[src/rtl/regfile_dump.sv]
`default_nettype none
// ============================================================================
// Module   : regfile_dump
// Brief    : Streams a range of register-file words as bytes, MSB first,
//            over a valid/ready byte interface. Define DUMP_HEADER_EN to
//            prefix each dump with a 0xA5 header byte.
// Revision : 1.0 - initial release
// ============================================================================
module regfile_dump #(
  parameter int FIRST_REG = 0,
  parameter int LAST_REG  = 31
) (
  input  logic        clock,
  input  logic        reset,
  input  logic        start,
  output logic [4:0]  read_address_debug,
  input  logic [31:0] data_in_debug,
  output logic [7:0]  byte_out,
  output logic        byte_valid,
  input  logic        byte_ready,
  output logic        busy,
  output logic        done
);

  localparam logic [4:0] C_FIRST_ADDR = 5'(FIRST_REG);
  localparam logic [4:0] C_LAST_ADDR  = 5'(LAST_REG);

  localparam logic [2:0] S_IDLE    = 3'd0;
`ifdef DUMP_HEADER_EN
  localparam logic [2:0] S_HEADER  = 3'd1;
  localparam logic [7:0] C_HEADER  = 8'hA5;
`endif
  localparam logic [2:0] S_FETCH   = 3'd2;
  localparam logic [2:0] S_CAPTURE = 3'd3;
  localparam logic [2:0] S_SEND    = 3'd4;
  localparam logic [2:0] S_FINISH  = 3'd5;

  logic [2:0]  state_q, state_d;
  logic [4:0]  addr_q, addr_d;
  logic [31:0] shift_q, shift_d;
  logic [1:0]  cnt_q, cnt_d;
  logic        last_byte;
  logic        last_word;

  assign last_byte = (cnt_q == 2'd3);
  assign last_word = (addr_q == C_LAST_ADDR);

  always_ff @(posedge clock) begin
    if (reset) begin
      state_q <= S_IDLE;
      addr_q  <= C_FIRST_ADDR;
      shift_q <= 32'h0;
      cnt_q   <= 2'd0;
    end else begin
      state_q <= state_d;
      addr_q  <= addr_d;
      shift_q <= shift_d;
      cnt_q   <= cnt_d;
    end
  end

  always_comb begin
    state_d = state_q;
    case (state_q)
      S_IDLE: begin
        if (start) begin
`ifdef DUMP_HEADER_EN
          state_d = S_HEADER;
`else
          state_d = S_FETCH;
`endif
        end
      end
`ifdef DUMP_HEADER_EN
      S_HEADER:  if (byte_ready) state_d = S_FETCH;
`endif
      S_FETCH:   state_d = S_CAPTURE;
      S_CAPTURE: state_d = S_SEND;
      S_SEND: begin
        if (byte_ready && last_byte) begin
          state_d = last_word ? S_FINISH : S_FETCH;
        end
      end
      S_FINISH:  state_d = S_IDLE;
      default:   state_d = S_IDLE;
    endcase
  end

  // The address only advances on the last byte of a non-final word, so it
  // can never pass LAST_REG or wrap.
  always_comb begin
    addr_d  = addr_q;
    shift_d = shift_q;
    cnt_d   = cnt_q;
    case (state_q)
      S_IDLE: begin
        if (start) addr_d = C_FIRST_ADDR;
      end
      S_CAPTURE: begin
        shift_d = data_in_debug;
        cnt_d   = 2'd0;
      end
      S_SEND: begin
        if (byte_ready) begin
          shift_d = {shift_q[23:0], 8'h00};
          cnt_d   = cnt_q + 2'd1;
          if (last_byte && !last_word) addr_d = addr_q + 5'd1;
        end
      end
      default: ;
    endcase
  end

  always_comb begin
    byte_valid = 1'b0;
    byte_out   = 8'h00;
    busy       = (state_q != S_IDLE);
    done       = (state_q == S_FINISH);
    case (state_q)
      S_SEND: begin
        byte_valid = 1'b1;
        byte_out   = shift_q[31:24];
      end
`ifdef DUMP_HEADER_EN
      S_HEADER: begin
        byte_valid = 1'b1;
        byte_out   = C_HEADER;
      end
`endif
      default: ;
    endcase
  end

  assign read_address_debug = addr_q;

endmodule
`default_nettype wire
[config.mk]
export PLATFORM = ihp-sg13g2
export DESIGN_NAME = regfile_dump
export DESIGN_NICKNAME = d
export VERILOG_FILES = /design/src/rtl/regfile_dump.sv
export SDC_FILE = /design/constraint.sdc
export NUM_CORES = 1
export LEC_CHECK = 0
export BUFFER_PORTS_ARGS = -buffer_cell sg13g2_buf_2
export CORE_MARGIN = 17
export CORE_UTILIZATION = 35
export CTS_CLUSTER_SIZE = 6
export DETAILED_ROUTE_END_ITERATION = 8
export GPL_ROUTABILITY_DRIVEN = 0
export HOLD_SLACK_MARGIN = 0.15
export PLACE_DENSITY = 0.59
export SYNTH_ARGS = -nofsm -noshare
export SYNTH_HDL_FRONTEND = slang
export SYNTH_SLANG_ARGS = --single-unit
[constraint.sdc]
create_clock -name clock -period 1.1 [get_ports clock]
set_clock_uncertainty 0.15 [all_clocks]
set_input_delay 0.055 -clock clock [delete_from_list [all_inputs] [get_ports clock]]
set_output_delay 0.055 -clock clock [all_outputs]
set_load 0.05 [all_outputs]
# After elaboration in Yosys (flattened, before gate mapping)
# Cells that the tools add are included.
# word_totals
reg_bits	42
output_inout_bits	16
# op_classes
add_sub_neg	2
n_eq_ne	10
mux	14
n_reduce_logical	10
# op_table
op	n
32-bit one-hot mux with 2 select lines	1
32-bit two-way mux	1
5-bit two-way mux	3
3-bit one-hot mux with 4 select lines	1
5-bit one-hot mux with 2 select lines	1
3-bit two-way mux	3
8-bit two-way mux	1
2-bit != test, second input constant	4
3-bit by 2-bit equality test with 1-bit output, second input constant	2
3-bit equality test, second input constant	2
5-bit by 1-bit adder with 5-bit output, second input constant	1
5-bit equality test, second input constant	1
2-bit one-hot mux with 2 select lines	1
2-bit AND reduction	2
4-bit AND reduction	1
2-bit nonzero test	2
3-bit zero test	1
3-bit nonzero test	1
2-bit by 1-bit adder with 2-bit output, second input constant	1
2-bit equality test, second input constant	1
1-bit logical AND	2
2-bit two-way mux	1
1-bit zero test	1
1-bit two-way mux	1

# Logic depth before layout (Yosys ltp)
# Gate-level depths: netlist of the first run.
# depth
word_depth	6
depth_mapped	8
mapped_depth_nobuf	4

# Least setup slack after synthesis of the first run
# OpenSTA, ideal clock, no wires.
# synth_path
path_type	register to register
startpoint	register addr_q[0] (netlist: read_address_debug[0])
endpoint	register addr_q[4] (netlist: read_address_debug[4])
arrival_ps	910
required_time_ps	812
path_slack_ps	-99
stages_incl_launch_ff	5
path_cell_list	dfrbpq_1 nand2_1 nor3_1 nand4_1 a221oi_1
# synth_between
elab_chain_len	5
elab_cells_between_ends	9
classes_between	add/sub (1); eq/ne (2); mux (3); reduce/logical (3)
# synth_lines
item	line	rtl
from (decl)	39	logic [4:0] addr_q, addr_d;
from (signal assigned)	56	addr_q <= addr_d;
parallel branches: the longest is 5 deep, another holds 5-bit by 1-bit adder with 5-bit output	-	
# Parallel ways; which one is timed is not known. The select of a mux whose other input is x is not followed.
# A chain may end at the register's enable or synchronous reset.

# Worst setup path after layout of the first run
# layout_path
startpoint	register state_q[1]
endpoint	output byte_out[6]
# layout_between
elab_chain_len	2
# layout_lines
item	line	rtl
from (decl)	38	logic [2:0] state_q, state_d;
from (signal assigned)	55	state_q <= state_d;
3-bit equality test	119	case (state_q)
8-bit two-way mux	119	
to (decl)	18	output logic [7:0] byte_out,
# Every way passes these cells.

==> reports/qor.txt, run 1 <==
Final TNS setup: -6.26 ns
Final antenna diode count: 0
HPWL Detailed: 7030 µm
Least-Margin Pin Slew: 0.196 ns
CTS Buffer Depth: 2
Effective utilization at floorplan: 35.9%
Ratio of total power to cell area: 487 nW/µm²
RSZ-0062 raised after global routing: yes
Critical path launch point type: flip-flop
Clock network latency to the later pin of the worst-skew pair: 0.23 ns
Worst setup path category: reg -> out
Sequential fraction of the synthesis area: 47.0%
Area inside the core boundary: 12200 µm²
Slack of the worst reg-to-reg path: -0.16 ns
Overall via count from detail_route: 2524
Maximum fanout encountered on the critical timing path: 7
Number of synthesized register bits: 42
Cell types occupying the most area after synthesis: dfrbpq_1 (47%), and3_1 (7.0%), nor2_1 (6.6%)
Max-Cap Viols: 0
Number of buffers added by the clock tree synthesis step: 9
Most common cell after layout, fill and taps aside: buf_2
Overall track demand over capacity in global routing: 6.54%
Period utilisation layout: 116%
Number of max-fanout violations in the final report: 0
Total die area: 21300 µm²
Top-area cell type share of the netlist area: 47.0%
Clock root buffer: buf_4
Floorplan die height: 146 µm
Path class of the lowest-slack min-delay path: reg -> reg
Drt wl/cell: 20.7 µm
Detailed Route WL: 9980 µm
Clock period minus worst slack: 1.28 ns
Clock sinks: 42
Total setup violations reported at the end of the flow: 52
Final layout net count: 514
Worst setup path start: state_q[1]$_SDFFE_PP0P_
Fin cells: 482
Synth cell types: 27
Leading area contributor after synthesis: dfrbpq_1
Normalized max-slew margin: 92.2%
CTS tree: built
Final worst setup slack: -0.175 ns
First-pass GRT wire length: 16100 µm
Remaining number of nets flagged by the antenna check after routing: 0
Die extent in x: 146 µm
Mean area per synthesized cell: 15.7 µm²
Maximum vdd ir drop: 6760 µV
Initial antenna violation count: 0
Vias in the first global route: 2607
Overflow after GRT: 0
Post-Place Cells: 407
Worst reg2reg path depth: 8
Worst reg2reg path startpoint: state_q[0]$_SDFFE_PP0P_
Total number of placement rows: 29
Violations in the final reports: negative setup slack
Post-Route Utilization: 56.7%
Count of warnings emitted by yosys: 1
End of the worst register-to-register path: shift_q[31]$_SDFFE_PP0P_
Total cell area at the placement stage: 5560 µm²
Syn Std Cell Area: 4380 µm²
Critical path required time: 0.89 ns
Number of filler instances in the final layout: 656
Maximum clock rate: 784 MHz
TritonRoute pass-1 iters: 4
Count of inserted tapcells: 0
Capturing element of the worst setup path: byte_out[6]
Pin count of the biggest net entering global routing: 9
H-tree depth: 3
Initial detailed-routing violation count: 129
Leakage power summed over all cells: 388 nW
Per-cell via count in the routed design: 5.24
Final Max Slew Viols: 0
Most frequent cells in the layout: buf_2 (56), buf_1 (44), tiehi (42)
Final instance area: 6930 µm²
Count of mapped cells out of synthesis: 278
Result of the run: finished with violations
Number of remaining DRC errors: 0
Capturing element type of the critical path: output port
Area Overhead vs Synth: 58.2%
Clock transition time at the flip-flop clock pins of the worst setup and hold paths: 0.04 ns
Share of final-layout standard cells stronger than drive strength 1: 29.5%
Data arrival time of the worst path: 1.07 ns
Number of buffer cells added on primary ports: 51
I/O pins: 52
Fin. Hold Viols: 0
how the worst min path moves through the flow:
stage	slack [ns]	from	cells after the start	endpoint
global placement	0.08	start	2	read_address_debug[4]$_SDFFE_PP0P_
floorplan	-0.008	start	1	read_address_debug[4]$_SDFFE_PP0P_
global route	0.18	shift_q[4]$_SDFFE_PP0P_	2	shift_q[4]$_SDFFE_PP0P_
CTS	0.16	shift_q[1]$_SDFFE_PP0P_	2	shift_q[1]$_SDFFE_PP0P_
finish	0.16	shift_q[4]$_SDFFE_PP0P_	2	shift_q[4]$_SDFFE_PP0P_
detailed placement	0.08	start	2	read_address_debug[4]$_SDFFE_PP0P_
critical path: stages, from the launching register on:
cell and delay [ns]:
dfrbpq_2 0.19, or2_1 0.12, buf_2 0.09, nor2_2 0.06, buf_2 0.10, buf_8 0.08
and2_1 0.10, buf_8 0.09
layer usage:
| metal | wire length, µm | track usage [%] | part of all wire [%] | up-vias |
|---|---|---|---|---|
| Metal5 | 10 | 0 | 0.10 | - |
| Metal4 | 150 | 0 | 1.5 | 2 |
| Metal3 | 4110 | 9.65 | 41 | 48 |
| Metal2 | 5720 | 17.5 | 57 | 1102 |
| Metal1 | - | - | - | 1372 |
state kept, by name (all words and copies together), names as in the netlist:
register	flops
shift_q	32
cnt_q	2
state_q	3
read_address_debug	5
area by class of cell:
| cell class | count | area [µm²] | area share [%] |
|---|---|---|---|
| Timing Repair Buffer | 175 | 2280 | 32.9 |
| Sequential cell | 42 | 2070 | 29.9 |
| Multi-Input combinational cell | 201 | 2060 | 29.7 |
| Tie cell | 42 | 305 | 4.40 |
| Clock buffer | 9 | 131 | 1.89 |
| Inverter | 7 | 52.6 | 0.760 |
| Clock inverter | 6 | 32.7 | 0.472 |
per-stage QoR:
step	power, mW	setup WS, ns	hold slack, ns
2_1_floorplan	2.38	-0.0163	-0.00779
3_3_place_gp	2.54	-0.0956	0.0819
3_5_place_dp	2.54	-0.102	0.0756
4_1_cts	3.37	-0.170	0.162
5_1_grt	3.50	-0.273	0.178
6_report	3.37	-0.175	0.158
cells in the mapped netlist, drive strengths merged:
library cell	number
a21oi	5
a221oi	4
a22oi	9
and2	13
and3	24
and4	1
buf	27
dfrbpq	42
inv	7
nand2	4
nand2b	2
nand3	29
nand3b	2
nand4	4
nor2	41
nor2b	2
nor3	29
nor4	1
o21ai	30
or2	1
tiehi	1
kinds of logic after synthesis:
logic type,after synthesis,synth area share [%]
compound gates,48,10.8
buf+inv,34,7.96
flops,42,47.0
other cells,1,0.166
simple gates,153,34.1
power breakdown:
group	switching [mW]	internal [mW]
logic	0.241	0.308
registers	0.0160	2.13
clock network	0.363	0.317
what timing repair did:
action | CTS | global route
hold endpoints to repair | 42 | 0
hold buffers | 35 | 0
pin swaps | 27 | 15
setup buffers | 22 | 8
setup endpoints to repair | 51 | 53
resized for setup | 60 | 15
Power figures use the tool's default switching activity.
==> inputs of run 2 (changes only) <==
--- a/config.mk
+++ b/config.mk
@@ -12,7 +12,7 @@
 export DETAILED_ROUTE_END_ITERATION = 8
 export GPL_ROUTABILITY_DRIVEN = 0
 export HOLD_SLACK_MARGIN = 0.15
-export PLACE_DENSITY = 0.59
+export PLACE_DENSITY = 0.57
 export SYNTH_ARGS = -nofsm -noshare
 export SYNTH_HDL_FRONTEND = slang
 export SYNTH_SLANG_ARGS = --single-unit
==> constraint.sdc (replaced) <==
create_clock -name clock -period 1.5 [get_ports clock]
set_clock_uncertainty 0.15 [all_clocks]
set_input_delay 0.075 -clock clock [delete_from_list [all_inputs] [get_ports clock]]
set_output_delay 0.075 -clock clock [all_outputs]
set_load 0.02 [all_outputs]
==> reports/qor.txt, run 2 (same netlist as run 1, synthesis figures left out) <==
Critical path launch point type: flip-flop
Fin. Hold Viols: 0 (unchanged)
Path class of the lowest-slack min-delay path: reg -> reg
Least-Margin Pin Slew: 0.242 ns (+0.0469 ns)
Ratio of total power to cell area: 399 nW/µm² (-18%)
Overall track demand over capacity in global routing: 5.83% (-0.71 points)
Detailed Route WL: 8750 µm (-12%)
Area Overhead vs Synth: 33.7%
HPWL Detailed: 6640 µm (-5.5%)
Drt wl/cell: 20.4 µm (-1.6%)
Total setup violations reported at the end of the flow: 0 (-100%)
Count of inserted tapcells: 0 (unchanged)
Worst setup path start: state_q[0]$_SDFFE_PP0P_
Normalized max-slew margin: 90.3% (-1.9 points)
Effective utilization at floorplan: 35.9% (unchanged)
TritonRoute pass-1 iters: 4 (unchanged)
Critical path required time: 1.46 ns (+0.57 ns)
Die extent in x: 146 µm (unchanged)
Clock sinks: 42 (unchanged)
Overflow after GRT: 0 (unchanged)
Critical-path cell list: or2_1, o21ai_1, buf_2, buf_1, and3_1, nor3_1
Pin count of the biggest net entering global routing: 9 (unchanged)
Clock period minus worst slack: 1.36 ns
Register with the most flip-flops: shift_q
H-tree depth: 3 (unchanged)
CTS Buffer Depth: 2 (unchanged)
Slowest-stage cell, CP: dfrbpq_1
Initial detailed-routing violation count: 100 (-22%)
Worst setup path category: reg -> reg
Floorplan die height: 146 µm (unchanged)
Per-cell via count in the routed design: 5.49 (+4.8%)
Leakage power summed over all cells: 423 nW (+9.1%)
Post-Route Utilization: 48.0% (-8.8 points)
I/O pins: 52 (unchanged)
Clock transition time at the flip-flop clock pins of the worst setup and hold paths: 0.05 ns (about the same)
Maximum vdd ir drop: 3640 µV (-46%)
Total number of placement rows: 29 (unchanged)
Number of max-fanout violations in the final report: 0 (unchanged)
Largest stage delay on the critical path: 0.24 ns (+0.05 ns)
Initial antenna violation count: 0 (unchanged)
Data arrival time of the worst path: 1.32 ns (+0.25 ns)
Maximum clock rate: 733 MHz
Most frequent cells in the layout: buf_2 (56), dfrbpq_1 (42), tiehi (42)
Final antenna diode count: 0 (unchanged)
Max-Cap Viols: 0 (unchanged)
Most common cell after layout, fill and taps aside: buf_2
Clock network latency to the later pin of the worst-skew pair: 0.22 ns (about the same)
Number of buffer cells added on primary ports: 51 (unchanged)
Capturing element type of the critical path: flip-flop
Remaining number of nets flagged by the antenna check after routing: 0 (unchanged)
Area inside the core boundary: 12200 µm² (unchanged)
Period utilisation layout: 90.9%
Worst reg2reg path startpoint: state_q[0]$_SDFFE_PP0P_
Vias in the first global route: 2508 (-3.8%)
Overall via count from detail_route: 2354 (-6.7%)
Result of the run: finished clean
Maximum fanout encountered on the critical timing path: 8 (+1)
Final Max Slew Viols: 0 (unchanged)
Number of buffers added for setup after CTS: 0 (-100%)
Clock root buffer: buf_4
Max reg flops: 32 (unchanged)
Number of buffers added by the clock tree synthesis step: 9 (unchanged)
Total die area: 21300 µm² (unchanged)
CTS tree: built
Share of final-layout standard cells stronger than drive strength 1: 18.4% (-11 points)
First-pass GRT wire length: 14400 µm (-10%)
Final layout net count: 461 (-10%)
Number of remaining DRC errors: 0 (unchanged)
Launch point of the worst hold path: shift_q[4]$_SDFFE_PP0P_
RSZ-0062 raised after global routing: no
Final TNS setup: 0 ns (+6.26 ns)
[run 2: worst paths after layout]
kind,endpoint,slack [ns],cells past startpoint
worst max-delay path,shift_q[12]$_SDFFE_PP0P_,0.14,6
worst min-delay path,shift_q[4]$_SDFFE_PP0P_,0.16,2
worst max register to register,shift_q[12]$_SDFFE_PP0P_,0.14,6
worst min register to register,shift_q[4]$_SDFFE_PP0P_,0.16,2
[run 2: what timing repair did]
action,in CTS,in global routing
hold endpoints to repair,42,0
hold buffers,35,0
setup endpoints to repair,0,6
gates resized for setup,0,3
[run 2: metal layers]
metal / GRT usage (%) / vias up / wire [µm]
Metal5: 0 / - / 0
Metal4: 0 / 0 / 209
Metal3: 9.68 / 40 / 4080
Metal2: 14.2 / 1046 / 4450
Metal1: - / 1268 / -
[run 2: where the power goes]
| part | total (mW) | internal, mW | switching, mW |
|---|---|---|---|
| logic | 0.267 | 0.128 | 0.139 |
| clock network | 0.495 | 0.233 | 0.262 |
| registers | 1.57 | 1.56 | 0.0147 |
| total | 2.33 | 1.92 | 0.416 |
[run 2: area by class of cell]
cell class / count / area (µm²)
Multi-Input combinational cell: 201 / 1970
Timing Repair Buffer: 122 / 1320
Tie cell: 42 / 305
Sequential cell: 42 / 2060
Clock inverter: 6 / 32.7
Inverter: 7 / 39.9
Fill cell: 750 / 6350
Clock buffer: 9 / 131
[run 2: worst max-delay path, delay by kind of cell (launching register included)]
family | cells | cell delay [ns]
buf+inv | 2 | 0.31
simple gates | 3 | 0.36
flops | 1 | 0.24
compound gates | 1 | 0.18
[run 2: per-stage QoR]
step	setup slack, ns	cell area, µm²	hold slack, ns	std cells	total power [mW]
finish	0.136	5860	0.161	429	2.33
detailed placement	0.139	5110	0.0749	379	1.80
global placement	0.199	5110	0.0721	379	1.80
global route	0.0000678	5860	0.173	429	2.43
floorplan	0.358	4680	0.0118	319	1.73
CTS	0.0790	5850	0.162	429	2.35
